`config.mk`:
```
export PLATFORM = asap7
export DESIGN_NAME = ex_muldiv_unit
export DESIGN_NICKNAME = d
export VERILOG_FILES = /design/src/rtl/ex_muldiv_unit.sv
export SDC_FILE = /design/constraint.sdc
export NUM_CORES = 1
export LEC_CHECK = 0
export ABC_CLOCK_PERIOD_IN_PS = 1250
export BUFFER_PORTS_ARGS = -buffer_cell BUFx3_ASAP7_75t_R
export CAP_MARGIN = 10
export CORE_UTILIZATION = 34
export CORNER = TC
export CTS_CLUSTER_DIAMETER = 50
export DETAILED_ROUTE_END_ITERATION = 7
export GPL_ROUTABILITY_DRIVEN = 1
export GPL_TIMING_DRIVEN = 0
export SLEW_MARGIN = 25
export SYNTH_ARGS = -nofsm -noshare
export SYNTH_HDL_FRONTEND = slang
export SYNTH_SLANG_ARGS = --single-unit
export TNS_END_PERCENT = 1
```
`constraint.sdc`:
```
# times in ps, capacitances in fF
create_clock -name clk -period 1250 [get_ports clk]
set_input_delay 62.5 -clock clk [delete_from_list [all_inputs] [get_ports clk]]
set_output_delay 62.5 -clock clk [all_outputs]
set_load 5 [all_outputs]
```
`src/rtl/ex_muldiv_unit.sv`:
```
// Iterative MULT/MULTU/DIV/DIVU unit owning HI/LO; also serves MTHI/MTLO writes and MFHI/MFLO reads.
// Latency: start sampled at edge E -> HI/LO written and done pulsed after edge E+WIDTH+1.
// Backpressure: busy stalls ID/EX and IF/ID; start/mthi/mtlo while busy are dropped (start is accepted in FIN).
module ex_muldiv_unit #(
    parameter int WIDTH = 32
) (
    input  logic             clk,
    input  logic             reset,
    input  logic             start,
    input  logic [1:0]       op,
    input  logic [WIDTH-1:0] rs_data,
    input  logic [WIDTH-1:0] rt_data,
    input  logic             mthi,
    input  logic             mtlo,
    input  logic             flush,
    output logic [WIDTH-1:0] hi_out,
    output logic [WIDTH-1:0] lo_out,
    output logic             busy,
    output logic             done,
    output logic             div_by_zero
);

    localparam int            CW      = $clog2(WIDTH);
    localparam logic [CW-1:0] CNT_MAX = CW'(WIDTH - 1);
    localparam logic [CW-1:0] CNT_ONE = CW'(1);

    typedef enum logic [1:0] {
        S_IDLE = 2'd0,
        S_RUN  = 2'd1,
        S_FIN  = 2'd2
    } state_t;

    state_t               r_state;
    state_t               w_state_nxt;
    logic [CW-1:0]        r_cnt;

    // Latched operand magnitudes and op attributes
    logic [WIDTH-1:0]     r_opa;
    logic [WIDTH-1:0]     r_opb;
    logic                 r_is_div;
    logic                 r_neg_res;   // product / quotient must be negated
    logic                 r_neg_rem;   // remainder takes the dividend's sign
    logic                 r_dbz;

    // Iteration accumulator: mul = running {upper, multiplier/lower}, div = {remainder, quotient}
    logic [WIDTH-1:0]     r_acc_hi;
    logic [WIDTH-1:0]     r_acc_lo;

    // Architectural registers and pulses
    logic [WIDTH-1:0]     r_hi;
    logic [WIDTH-1:0]     r_lo;
    logic                 r_done;
    logic                 r_dbz_pulse;

    // FSM decodes
    logic                 w_accept;
    logic                 w_step;
    logic                 w_finish;
    logic                 w_wr_hi;
    logic                 w_wr_lo;

    // Operand conditioning
    logic                 w_signed;
    logic                 w_rs_neg;
    logic                 w_rt_neg;
    logic [WIDTH-1:0]     w_rs_abs;
    logic [WIDTH-1:0]     w_rt_abs;

    // Iteration step
    logic [WIDTH:0]       w_mul_sum;
    logic [WIDTH:0]       w_div_shift;
    logic [WIDTH:0]       w_div_diff;
    logic [WIDTH-1:0]     w_step_hi;
    logic [WIDTH-1:0]     w_step_lo;

    // Final sign correction
    logic [2*WIDTH-1:0]   w_prod;
    logic [2*WIDTH-1:0]   w_prod_fix;
    logic [WIDTH-1:0]     w_res_hi;
    logic [WIDTH-1:0]     w_res_lo;

    // State register; reset drops any in-flight op without a done pulse
    always_ff @(posedge clk or negedge reset) begin
        if (!reset) begin
            r_state <= S_IDLE;
        end else begin
            r_state <= w_state_nxt;
        end
    end

    // Next-state and control decode; flush beats start, start beats mthi/mtlo
    always_comb begin
        w_state_nxt = r_state;
        w_accept    = 1'b0;
        w_step      = 1'b0;
        w_finish    = 1'b0;
        w_wr_hi     = 1'b0;
        w_wr_lo     = 1'b0;
        case (r_state)
            S_IDLE: begin
                if (!flush) begin
                    if (start) begin
                        w_accept    = 1'b1;
                        w_state_nxt = S_RUN;
                    end else begin
                        w_wr_hi = mthi;
                        w_wr_lo = mtlo;
                    end
                end
            end
            S_RUN: begin
                if (flush) begin
                    w_state_nxt = S_IDLE;
                end else begin
                    w_step = 1'b1;
                    if (r_cnt == '0) begin
                        w_state_nxt = S_FIN;
                    end
                end
            end
            S_FIN: begin
                if (flush) begin
                    w_state_nxt = S_IDLE;
                end else begin
                    w_finish = 1'b1;
                    if (start) begin
                        w_accept    = 1'b1;
                        w_state_nxt = S_RUN;
                    end else begin
                        w_state_nxt = S_IDLE;
                    end
                end
            end
            default: begin
                w_state_nxt = S_IDLE;
            end
        endcase
    end

    // Take magnitudes of the incoming operands; op[0]=0 selects signed ops
    always_comb begin
        w_signed = ~op[0];
        w_rs_neg = w_signed & rs_data[WIDTH-1];
        w_rt_neg = w_signed & rt_data[WIDTH-1];
        w_rs_abs = w_rs_neg ? -rs_data : rs_data;
        w_rt_abs = w_rt_neg ? -rt_data : rt_data;
    end

    // One shift-add (mul) or restoring shift-subtract (div) step
    always_comb begin
        w_mul_sum   = {1'b0, r_acc_hi} + (r_acc_lo[0] ? {1'b0, r_opa} : '0);
        w_div_shift = {r_acc_hi, r_acc_lo[WIDTH-1]};
        w_div_diff  = w_div_shift - {1'b0, r_opb};
        if (r_is_div) begin
            if (!w_div_diff[WIDTH]) begin
                w_step_hi = w_div_diff[WIDTH-1:0];
                w_step_lo = {r_acc_lo[WIDTH-2:0], 1'b1};
            end else begin
                w_step_hi = w_div_shift[WIDTH-1:0];
                w_step_lo = {r_acc_lo[WIDTH-2:0], 1'b0};
            end
        end else begin
            w_step_hi = w_mul_sum[WIDTH:1];
            w_step_lo = {w_mul_sum[0], r_acc_lo[WIDTH-1:1]};
        end
    end

    // Sign correction and divide-by-zero / overflow results for the FIN write
    always_comb begin
        w_prod     = {r_acc_hi, r_acc_lo};
        w_prod_fix = r_neg_res ? -w_prod : w_prod;
        if (!r_is_div) begin
            w_res_hi = w_prod_fix[2*WIDTH-1:WIDTH];
            w_res_lo = w_prod_fix[WIDTH-1:0];
        end else if (r_dbz) begin
            // Rebuild the original dividend from its magnitude and sign
            w_res_hi = r_neg_rem ? -r_opa : r_opa;
            w_res_lo = '1;
        end else begin
            // Most-negative / -1 falls out naturally: quotient magnitude 2^(W-1), no negate
            w_res_hi = r_neg_rem ? -r_acc_hi : r_acc_hi;
            w_res_lo = r_neg_res ? -r_acc_lo : r_acc_lo;
        end
    end

    // Operand latch on accept, then iterate the accumulator while running
    always_ff @(posedge clk or negedge reset) begin
        if (!reset) begin
            r_cnt     <= '0;
            r_opa     <= '0;
            r_opb     <= '0;
            r_is_div  <= 1'b0;
            r_neg_res <= 1'b0;
            r_neg_rem <= 1'b0;
            r_dbz     <= 1'b0;
            r_acc_hi  <= '0;
            r_acc_lo  <= '0;
        end else if (w_accept) begin
            r_cnt     <= CNT_MAX;
            r_opa     <= w_rs_abs;
            r_opb     <= w_rt_abs;
            r_is_div  <= op[1];
            r_neg_res <= w_rs_neg ^ w_rt_neg;
            r_neg_rem <= w_rs_neg;
            r_dbz     <= op[1] & (rt_data == '0);
            r_acc_hi  <= '0;
            r_acc_lo  <= op[1] ? w_rs_abs : w_rt_abs;
        end else if (w_step) begin
            r_acc_hi <= w_step_hi;
            r_acc_lo <= w_step_lo;
            if (r_cnt != '0) begin
                r_cnt <= r_cnt - CNT_ONE;
            end
        end
    end

    // HI/LO update: whole-result write at FIN, otherwise direct MTHI/MTLO writes in IDLE
    always_ff @(posedge clk or negedge reset) begin
        if (!reset) begin
            r_hi        <= '0;
            r_lo        <= '0;
            r_done      <= 1'b0;
            r_dbz_pulse <= 1'b0;
        end else begin
            r_done      <= w_finish;
            r_dbz_pulse <= w_finish & r_is_div & r_dbz;
            if (w_finish) begin
                r_hi <= w_res_hi;
                r_lo <= w_res_lo;
            end else begin
                if (w_wr_hi) begin
                    r_hi <= rs_data;
                end
                if (w_wr_lo) begin
                    r_lo <= rs_data;
                end
            end
        end
    end

    assign hi_out      = r_hi;
    assign lo_out      = r_lo;
    assign busy        = (r_state != S_IDLE);
    assign done        = r_done;
    assign div_by_zero = r_dbz_pulse;

endmodule
```
`asap7_excerpts/config.mk`:
```
# Excerpt of asap7/config.mk
# A value set with ?= is a default, which the design's own settings replace.
export DONT_USE_CELLS          = *x1p*_ASAP7* *xp*_ASAP7*
export DONT_USE_CELLS          += SDF* ICG*
export IO_PLACER_H             ?= M4
export IO_PLACER_V             ?= M5
export PLACE_DENSITY ?= 0.60
export MIN_ROUTING_LAYER       ?= M2
export MIN_CLK_ROUTING_LAYER   ?= M4
export MAX_ROUTING_LAYER       ?= M7
```
`asap7_excerpts/tech.lef`:
```
# Excerpt of asap7/lef/asap7_tech_1x_201209.lef
LAYER M1
  TYPE ROUTING ;
  DIRECTION VERTICAL ;
  PITCH 0.036 ;
  WIDTH 0.018 ;
END M1
LAYER M2
  TYPE ROUTING ;
  DIRECTION HORIZONTAL ;
  WIDTH 0.018 ;
  PITCH 0.045 0.036 ;
END M2
LAYER M3
  TYPE ROUTING ;
  DIRECTION VERTICAL ;
  PITCH 0.036 ;
  WIDTH 0.018 ;
END M3
LAYER M4
  TYPE ROUTING ;
  DIRECTION HORIZONTAL ;
  PITCH 0.048 ;
  WIDTH 0.024 ;
END M4
LAYER M5
  TYPE ROUTING ;
  DIRECTION VERTICAL ;
  PITCH 0.048 ;
  WIDTH 0.024 ;
END M5
LAYER M6
  TYPE ROUTING ;
  DIRECTION HORIZONTAL ;
  PITCH 0.064 ;
  WIDTH 0.032 ;
END M6
LAYER M7
  TYPE ROUTING ;
  DIRECTION VERTICAL ;
  PITCH 0.064 ;
  WIDTH 0.032 ;
  TYPE ROUTING ;
  DIRECTION VERTICAL ;
END M7
# Excerpt of asap7/lef/asap7sc7p5t_28_R_1x_220121a.lef
SITE asap7sc7p5t
  CLASS CORE ;
  SIZE 0.054 BY 0.270 ;
END asap7sc7p5t
```
`asap7_excerpts/setRC.tcl`:
```
# Excerpt of asap7/setRC.tcl
# kohm/um and fF/um, for estimates until the routed wires are extracted.
set_layer_rc -layer M2 -resistance 4.62311E-02 -capacitance 1.84542E-01
set_layer_rc -layer M3 -resistance 3.63251E-02 -capacitance 1.53955E-01
set_layer_rc -layer M4 -resistance 2.03083E-02 -capacitance 1.89434E-01
set_layer_rc -layer M5 -resistance 1.93005E-02 -capacitance 1.71593E-01
set_layer_rc -layer M6 -resistance 1.18619E-02 -capacitance 1.76146E-01
set_layer_rc -layer M7 -resistance 1.25311E-02 -capacitance 1.47030E-01
set_wire_rc -signal -resistance 3.23151E-02 -capacitance 1.73323E-01
set_wire_rc -clock -resistance 5.13971E-02 -capacitance 1.44549E-01
```
`asap7_excerpts/cells.lib`:
```
/* Excerpt of the cell library that the flow read, with its values unchanged. Cells: for some kinds
   of gate, the type with the most instances after synthesis. It also covers part of the worst setup
   path after synthesis. Delay tables are given for some arcs of that path. Of an arc's conditions,
   only those that set its delay on the path are kept. Units and nominal conditions, the same in
   each file, are given once. Other cells, attributes and tables are omitted. */
/* asap7/lib/NLDM/asap7sc7p5t_AO_RVT_TT_nldm_211120.lib.gz */
library (asap7sc7p5t_AO_RVT_TT_nldm_211120) {
  delay_model : table_lookup;
  capacitive_load_unit (1,ff);
  leakage_power_unit : "1pW";
  time_unit : "1ps";
  voltage_unit : "1V";
  input_threshold_pct_fall : 50;
  input_threshold_pct_rise : 50;
  nom_temperature : 25;
  nom_voltage : 0.7;
  output_threshold_pct_fall : 50;
  output_threshold_pct_rise : 50;
  slew_lower_threshold_pct_fall : 10;
  slew_lower_threshold_pct_rise : 10;
  slew_upper_threshold_pct_fall : 90;
  slew_upper_threshold_pct_rise : 90;
  operating_conditions (PVT_0P7V_25C) {
    process : 1;
    temperature : 25;
    voltage : 0.7;
  }
  lu_table_template (delay_template_7x7_x1) {
    variable_1 : input_net_transition;
    variable_2 : total_output_net_capacitance;
  }
  cell (AO21x1_ASAP7_75t_R) {
    area : 0.08748;
    leakage_power () {
      value : 121.333;
    }
    pin (Y) {
      direction : output;
      function : "(A1 * A2) + (B)";
      timing () {
        related_pin : "A2";
        timing_sense : positive_unate;
        timing_type : combinational;
        cell_fall (delay_template_7x7_x1) {
          index_1 ("5, 10, 20, 40, 80, 160, 320");
          index_2 ("0.72, 1.44, 2.88, 5.76, 11.52, 23.04, 46.08");
          values ( \
            "18.8993, 21.9158, 27.1458, 36.7926, 55.5609, 92.9036, 167.492", \
            "20.3209, 23.341, 28.467, 38.1198, 56.8965, 94.2451, 168.837", \
            "23.3386, 26.3504, 31.5679, 41.2373, 60.0472, 97.4092, 171.982", \
            "28.2761, 31.4172, 36.8163, 46.514, 65.2414, 102.576, 177.176", \
            "35.1346, 38.3814, 43.853, 53.7463, 72.7057, 110.02, 184.604", \
            "44.605, 48.0888, 53.7249, 63.6852, 82.6602, 120.276, 195.039", \
            "57.8188, 61.7924, 67.9445, 78.1838, 97.1148, 134.594, 209.28" \
          );
        }
      }
    }
    pin (A1) {
      direction : input;
      capacitance : 0.556025;
      rise_capacitance : 0.556025;
      fall_capacitance : 0.547479;
    }
    pin (A2) {
      direction : input;
      capacitance : 0.57002;
      rise_capacitance : 0.57002;
      fall_capacitance : 0.56961;
    }
    pin (B) {
      direction : input;
      capacitance : 0.570737;
      rise_capacitance : 0.56451;
      fall_capacitance : 0.570737;
    }
  }
}
/* asap7/lib/NLDM/asap7sc7p5t_OA_RVT_TT_nldm_211120.lib.gz */
library (asap7sc7p5t_OA_RVT_TT_nldm_211120) {
  lu_table_template (delay_template_7x7_x1) {
    variable_1 : input_net_transition;
    variable_2 : total_output_net_capacitance;
  }
  cell (OA21x2_ASAP7_75t_R) {
    area : 0.10206;
    pin (Y) {
      direction : output;
      function : "(A1 * B) + (A2 * B)";
      timing () {
        related_pin : "A2";
        timing_sense : positive_unate;
        timing_type : combinational;
        cell_fall (delay_template_7x7_x1) {
          index_1 ("5, 10, 20, 40, 80, 160, 320");
          index_2 ("1.44, 2.88, 5.76, 11.52, 23.04, 46.08, 92.16");
          values ( \
            "23.7496, 27.2029, 32.9431, 43.0255, 62.0723, 99.6304, 174.522", \
            "25.1128, 28.5773, 34.3032, 44.415, 63.4473, 101.005, 175.893", \
            "28.2634, 31.7266, 37.4671, 47.5623, 66.6215, 104.268, 179.098", \
            "34.282, 37.7652, 43.53, 53.5663, 72.6427, 110.264, 185.039", \
            "42.9291, 46.6267, 52.5942, 62.9456, 82.053, 119.585, 194.456", \
            "55.0393, 59.0121, 65.3016, 75.7632, 95.0174, 132.842, 207.39", \
            "71.4792, 75.9554, 82.7653, 93.5677, 112.82, 150.28, 225.441" \
          );
        }
      }
    }
    pin (A1) {
      direction : input;
      capacitance : 0.554684;
      rise_capacitance : 0.547145;
      fall_capacitance : 0.554684;
    }
    pin (A2) {
      direction : input;
      capacitance : 0.584891;
      rise_capacitance : 0.583924;
      fall_capacitance : 0.584891;
    }
    pin (B) {
      direction : input;
      capacitance : 0.572654;
      rise_capacitance : 0.572654;
      fall_capacitance : 0.565111;
    }
  }
}
/* asap7/lib/NLDM/asap7sc7p5t_SEQ_RVT_TT_nldm_220123.lib */
library (asap7sc7p5t_SEQ_RVT_TT_nldm_220123) {
  cell (DFFASRHQNx1_ASAP7_75t_R) {
    area : 0.37908;
    leakage_power () {
      value : 288.555;
    }
    pin (QN) {
      direction : output;
      function : "IQN";
    }
    pin (CLK) {
      direction : input;
      capacitance : 0.462899;
      rise_capacitance : 0.462899;
      fall_capacitance : 0.461096;
    }
    pin (D) {
      direction : input;
      capacitance : 0.561679;
      rise_capacitance : 0.561679;
      fall_capacitance : 0.558755;
    }
    pin (RESETN) {
      direction : input;
      capacitance : 0.73979;
      rise_capacitance : 0.73979;
      fall_capacitance : 0.737324;
    }
    pin (SETN) {
      direction : input;
      capacitance : 1.07945;
      rise_capacitance : 1.07724;
      fall_capacitance : 1.07945;
    }
    ff (IQN,IQNN) {
      clear : "!SETN";
      clocked_on : "CLK";
      next_state : "!D";
      preset : "!RESETN";
    }
  }
}
/* asap7/lib/NLDM/asap7sc7p5t_SIMPLE_RVT_TT_nldm_211120.lib.gz */
library (asap7sc7p5t_SIMPLE_RVT_TT_nldm_211120) {
  lu_table_template (delay_template_7x7_x1) {
    variable_1 : input_net_transition;
    variable_2 : total_output_net_capacitance;
  }
  cell (AND2x2_ASAP7_75t_R) {
    area : 0.08748;
    leakage_power () {
      value : 149.786;
    }
    pin (Y) {
      direction : output;
      function : "(A * B)";
    }
    pin (A) {
      direction : input;
      capacitance : 0.483326;
      rise_capacitance : 0.483326;
      fall_capacitance : 0.470103;
    }
    pin (B) {
      direction : input;
      capacitance : 0.526322;
      rise_capacitance : 0.526025;
      fall_capacitance : 0.526322;
    }
  }
  cell (FAx1_ASAP7_75t_R) {
    area : 0.20412;
    pin (CON) {
      direction : output;
      function : "(!A * !B) + (!A * !CI) + (!B * !CI)";
      timing () {
        related_pin : "CI";
        timing_sense : negative_unate;
        timing_type : combinational;
        when : "(!A * B)";
        cell_rise (delay_template_7x7_x1) {
          index_1 ("5, 10, 20, 40, 80, 160, 320");
          index_2 ("0.72, 1.44, 2.88, 5.76, 11.52, 23.04, 46.08");
          values ( \
            "18.5292, 24.3588, 35.7799, 58.4032, 103.493, 193.529, 373.62", \
            "20.0723, 25.8776, 37.3081, 60.1437, 105.255, 195.299, 375.353", \
            "23.0903, 28.9828, 40.3977, 63.193, 108.287, 198.24, 378.392", \
            "29.4827, 35.5839, 47.0042, 69.6555, 114.823, 204.723, 384.704", \
            "38.4409, 46.6601, 60.2238, 83.0802, 127.573, 217.715, 398.184", \
            "50.8361, 61.5532, 79.7082, 108.747, 155.583, 244.996, 424.536", \
            "67.4513, 81.5754, 105.874, 144.815, 205.82, 300.854, 479.231" \
          );
        }
      }
    }
    pin (SN) {
      direction : output;
      function : "(A * B * !CI) + (A * !B * CI) + (!A * B * CI) + (!A * !B * !CI)";
    }
    pin (A) {
      direction : input;
      capacitance : 1.82696;
      rise_capacitance : 1.82329;
      fall_capacitance : 1.82696;
    }
    pin (B) {
      direction : input;
      capacitance : 1.99671;
      rise_capacitance : 1.99586;
      fall_capacitance : 1.99671;
    }
    pin (CI) {
      direction : input;
      capacitance : 1.49446;
      rise_capacitance : 1.4923;
      fall_capacitance : 1.49446;
    }
  }
  cell (XNOR2x2_ASAP7_75t_R) {
    area : 0.16038;
    leakage_power () {
      value : 236.537;
    }
    pin (Y) {
      direction : output;
      function : "(A * B) + (!A * !B)";
    }
    pin (A) {
      direction : input;
      capacitance : 0.972655;
      rise_capacitance : 0.968393;
      fall_capacitance : 0.972655;
    }
    pin (B) {
      direction : input;
      capacitance : 0.940348;
      rise_capacitance : 0.940348;
      fall_capacitance : 0.83577;
    }
  }
}
```
[The excerpt's cells in the synthesized netlist]
Instances and area
  XNOR2x2: number 273, area 43.784 um^2
  AO21x1: number 269, area 23.532 um^2
  DFFASRHQNx1: number 205, area 77.711 um^2
  AND2x2: number 190, area 16.621 um^2
  OA21x2: number 155, area 15.819 um^2
  FAx1: number 2, area 0.408 um^2
  types not in the excerpt (33): number 1346, area 130.097 um^2
  all cells: number 2440, area 307.973 um^2

[Slew, load and delay along the worst setup path after synthesis]
OpenSTA, ideal clock, no wires.
Start of the path
  kind: reg-to-reg
  clock arrival at the launching flip-flop: 0.0 ps
Arc by arc
  DFFASRHQNx1: pins CLK -> QN, edge in and out rise -> fall, slew at the input 0.0 ps, fanout 1, output load 0.63 fF, arc delay 49.9 ps
  BUFx3: pins A -> Y, edge in and out fall -> fall, slew at the input 20.4 ps, fanout 10, output load 6.78 fF, arc delay 29.3 ps
  BUFx3: pins A -> Y, edge in and out fall -> fall, slew at the input 19.8 ps, fanout 10, output load 6.70 fF, arc delay 29.0 ps
  BUFx3: pins A -> Y, edge in and out fall -> fall, slew at the input 19.6 ps, fanout 10, output load 6.36 fF, arc delay 28.5 ps
  BUFx2: pins A -> Y, edge in and out fall -> fall, slew at the input 18.9 ps, fanout 10, output load 7.48 fF, arc delay 34.5 ps
  BUFx2: pins A -> Y, edge in and out fall -> fall, slew at the input 29.3 ps, fanout 10, output load 7.99 fF, arc delay 38.9 ps
  BUFx2: pins A -> Y, edge in and out fall -> fall, slew at the input 31.2 ps, fanout 10, output load 8.33 fF, arc delay 40.1 ps
  BUFx2: pins A -> Y, edge in and out fall -> fall, slew at the input 32.3 ps, fanout 10, output load 8.84 fF, arc delay 41.4 ps
  BUFx2: pins A -> Y, edge in and out fall -> fall, slew at the input 34.0 ps, fanout 10, output load 8.03 fF, arc delay 40.5 ps
  OR2x2: pins B -> Y, edge in and out fall -> fall, slew at the input 31.4 ps, fanout 1, output load 1.49 fF, arc delay 30.8 ps
  FAx1: pins CI -> CON, edge in and out fall -> rise, slew at the input 12.3 ps, fanout 2, output load 1.56 fF, arc delay 27.5 ps
  INVx1: pins A -> Y, edge in and out rise -> fall, slew at the input 50.5 ps, fanout 4, output load 2.16 fF, arc delay 23.1 ps
  OR4x1: pins D -> Y, edge in and out fall -> fall, slew at the input 25.9 ps, fanout 1, output load 0.57 fF, arc delay 39.7 ps
  OA21x2: pins B -> Y, edge in and out fall -> fall, slew at the input 13.0 ps, fanout 2, output load 1.10 fF, arc delay 19.1 ps
  AO21x1: pins A2 -> Y, edge in and out fall -> fall, slew at the input 10.2 ps, fanout 3, output load 1.58 fF, arc delay 23.9 ps
  AO221x1: pins A1 -> Y, edge in and out fall -> fall, slew at the input 15.4 ps, fanout 2, output load 1.50 fF, arc delay 35.0 ps
  AO21x1: pins A1 -> Y, edge in and out fall -> fall, slew at the input 17.5 ps, fanout 1, output load 0.40 fF, arc delay 22.2 ps
  OA211x2: pins C -> Y, edge in and out fall -> fall, slew at the input 7.9 ps, fanout 2, output load 1.56 fF, arc delay 38.3 ps
  OA21x2: pins A2 -> Y, edge in and out fall -> fall, slew at the input 16.0 ps, fanout 2, output load 1.46 fF, arc delay 27.1 ps
  OA211x2: pins A1 -> Y, edge in and out fall -> fall, slew at the input 11.4 ps, fanout 1, output load 0.84 fF, arc delay 31.6 ps
  XNOR2x2: pins B -> Y, edge in and out fall -> fall, slew at the input 13.5 ps, fanout 1, output load 0.59 fF, arc delay 26.1 ps
  AO222x2: pins C1 -> Y, edge in and out fall -> fall, slew at the input 9.1 ps, fanout 1, output load 0.56 fF, arc delay 38.0 ps
At the end point
  arrival time: 714.4 ps
  required time: 1241.5 ps
  setup slack: 527.1 ps

==> metrics.md <==
| Metric | Value |
|---|---|
| Final period util | 0.697 |
| TritonRoute pass-1 iters | 4 |
| Post-route minimum period | 872 ps |
| CP Capture Type | flip-flop |
| Detailed Route WL | 11600 um |
| Clock skew | 10.6 ps |
| Worst slew pin tran | 216 ps |
| Worst-case vdd ir drop | 0.00127 V |
| Synthesized area | 308 um2 |
| Setup_tns | 0 ps |
| Core region area | 900 um2 |
| Final setup fails | 0 |
| Share of cells above drive strength 1 | 0.450 |
| CTS root buffer | BUFx8 |
| Worst skew pair latency | 91 ps |
| Largest area contributor in the netlist | DFFASRHQNx1 |
| Storage cell area | 77.7 um2 |
| Vias in the first global route | 22000 |
| Max-slew violation count | 0 |
| Post-synth top cells | XNOR2x2 (273), AO21x1 (269), DFFASRHQNx1 (205) |
| Post-cts resize count | 0 |
| Static Leak | 269 nW |
| Die H | 32.1 um |
| Gr usage total | 0.130 |
| H-tree Lvls | 1 |
| CTS sink cnt | 205 |
| N_diodes | 0 |
| CTS Buf Count | 15 |
| Crit path arrival time | 953 ps |
| Io pins | 139 |
| Required time of the critical path | 1331 ps |
| NumNets Final | 2880 |
| Initial DRC Count | 737 |
| Global-route wire length before repair | 15700 um |
| Net Sw Power | 663 uW |
| Rows | 111 |
| Clock power share | 0.114 |
| Clk buf depth | 3 |
| DRC | 0 |
| Final Hold Viols | 0 |
| Register bit total from synthesis | 205 |
| Die area | 1030 um2 |
| DR vias/cell | 8.83 |
| Total power draw | 1.51 mW |
| Setup CP Type | flip-flop to flip-flop |
| Fill count | 4586 |
| Area of the multi-input gates | 209 um2 |
| Chip Width | 32.1 um |
| P_int | 849 uW |
| Antenna viol nets, final | 0 |
| Critical-path maximum fanout | 10 |
| Synth top area share | 0.252 |
| Top-count cell post-synth | XNOR2x2 |
| FMAX | 1150 MHz |
| Routability cong. | 0.653 |
| Initial core utilization | 0.342 |
| Avg Inst Size Synth | 0.126 um2 |
| HPWL after detailed placement | 9210 um |
| Slew margin rel. | 0.326 |
| Crit start category | flip-flop |
| Largest net degree at the start of global routing | 62 |
| Synthesized instance count | 2440 |
| Max Cap Viol | 0 |
| FFs w/ async S/R, synth | 1.00 |
| Status | finished, final reports clean |
| Part of the power in combinational logic | 0.685 |
| Worst hold path type | input port to flip-flop |
| Ys flop type | DFFASRHQNx1 |
| Routed WL per cell | 3.76 um |
| Synth warn | 1 |
| Yosys cell types | 39 |
| Via Count | 27300 |
| RSZ-0062 raised after global routing | false |
| Pwr Density | 4390 nW/um2 |
| Largest cells by area after synthesis | DFFASRHQNx1 (25%), XNOR2x2 (14%), AO21x1 (7.6%) |
| Sequential share of power | 0.201 |
| Port-buffer cells | 136 |
| Seq/Total Area, Yosys | 0.252 |
| Clk pin slew, worst setup/hold paths | 17 ps |
| Area grow syn2layout | 11.9% |
| Sw Ratio | 0.439 |
| Global route total overflow | 0 |
| CTS tree | built |
==> registers in the layout, summed over array words and instances (netlist names) <==
signal and flops:
r_acc_lo 32, r_acc_hi 32, div_by_zero 1, lo_out 32, r_cnt 5, r_state 2, r_neg_res 1, r_neg_rem 1
done 1, hi_out 32, r_is_div 1, r_dbz 1, r_opb 32, r_opa 32
==> cells by family after synthesis <==
logic type                 count (synthesis)  synth area share
buffers and inverters                    357            0.0694
other                                      1          0.000142
xor gates and xnor gates                 322             0.168
DFF                                      205             0.252
AOI/OAI and AO/OA                        756             0.270
adders and majority gates                 41            0.0179
and+or+nand+nor                          758             0.222
==> final timing paths <==
path,start,end,slack (ps),depth (start not counted)
max in group asynchronous,reset,hi_out[18],1117,4
min reg2reg,lo_out[10],lo_out[10],57,1
min in group asynchronous,reset,r_state[1],6,3
min,rs_data[25],hi_out[25],5,2
max reg2reg,r_acc_lo[0],r_acc_hi[23],378,21
max,r_acc_lo[0],r_acc_hi[23],378,21
==> repair_timing <==
action / 4_1_cts / 5_1_grt
hold buffers: 6 / 0
setup buffers: 0 / 0
endpoints found under the hold margin: 37 / 0
==> routing by layer <==
metal / up-vias / GRT usage / wire length, um / part of all wire
M1: 9039 / - / - / -
M2: 15500 / 0.308 / 4160 / 0.36
M3: 2497 / 0.249 / 5320 / 0.46
M4: 208 / 0.0527 / 1820 / 0.16
M5: 16 / 0.0227 / 288 / 0.025
M6: 6 / 0.000597 / 9 / 0.00077
M7: - / 0.00306 / 34 / 0.0029
==> through the flow <==
step,instances,instance area (um2),hold WS [ps],util,setup slack (ps)
2_1_floorplan,2644,317,41.3,-,527
3_3_place_gp,3058,337,57.7,0.374,405
3_5_place_dp,3061,338,58.1,0.376,406
4_1_cts,3092,345,0.215,0.383,401
5_1_grt,3092,345,1.87,0.383,370
6_report,3092,345,5.34,0.383,378
==> power by group through the flow <==
stage               combinational, mW  sequential (mW)  clock [mW]
floorplan                       0.845            0.292           0
global placement                 1.01            0.308           0
detailed placement               1.02            0.307           0
CTS                              1.02            0.304       0.171
global route                     1.06            0.307       0.177
finish                           1.04            0.305       0.172
==> final cells by class <==
class	instances	share of cell area
Buffer	194	0.0412
Multi-Input combinational cell	1877	0.606
Timing Repair Buffer	145	0.0398
Clock inverter	6	0.00224
Clock buffer	19	0.0150
Tie cell	205	0.0260
Sequential cell	205	0.225
Inverter	163	0.0208
Tap cell	278	0.0235
==> worst max-delay path, cell delays in order (launching register included) <==
cell	delay (ps)
DFFASRHQNx1	57
BUFx3	31
BUFx3	34
BUFx3	32
BUFx2	42
BUFx2	52
BUFx2	52
BUFx2	56
BUFx2	56
OR2x2	39
FAx1	30
INVx1	26
AO21x1	25
AO221x1	33
AO21x1	31
AO221x1	39
AO21x1	25
OA211x2	42
OA21x2	32
OA211x2	33
XNOR2x2	27
AO222x2	39
==> cells in the final DEF (no fill, tap or decap), types with 4 or more instances in the layout <==
| master | netlist | final |
|---|---|---|
| OA21x2 | 155 | 155 |
| BUFx2 | 189 | 195 |
| AO22x1 | 13 | 13 |
| AOI22x1 | 5 | 5 |
| DFFASRHQNx1 | 205 | 205 |
| OR2x2 | 56 | 56 |
| AND3x1 | 76 | 76 |
| OA31x2 | 6 | 6 |
| OR3x1 | 113 | 113 |
| NOR2x1 | 78 | 78 |
| AND5x1 | 22 | 22 |
| AOI21x1 | 81 | 81 |
| AO221x1 | 35 | 35 |
| OR5x1 | 7 | 7 |
| OA22x2 | 8 | 8 |
| OA211x2 | 91 | 91 |
| AO21x1 | 269 | 269 |
| TIEHIx1 | 1 | 205 |
| BUFx16f | 0 | 12 |
| OR4x1 | 33 | 33 |
| OAI22x1 | 6 | 6 |
| XNOR2x2 | 273 | 273 |
| BUFx8 | 0 | 5 |
| OAI21x1 | 24 | 24 |
| BUFx3 | 5 | 140 |
| XOR2x2 | 49 | 49 |
| AO222x2 | 17 | 17 |
| AND2x2 | 190 | 190 |
| NOR3x1 | 4 | 4 |
| AND4x1 | 33 | 33 |
| AO32x1 | 22 | 22 |
| MAJx2 | 39 | 39 |
| INVx1 | 161 | 161 |
| NAND2x1 | 145 | 145 |
| AOI211x1 | 7 | 7 |
| OA222x2 | 11 | 11 |
No activity file was read; power rests on OpenSTA's default activity.
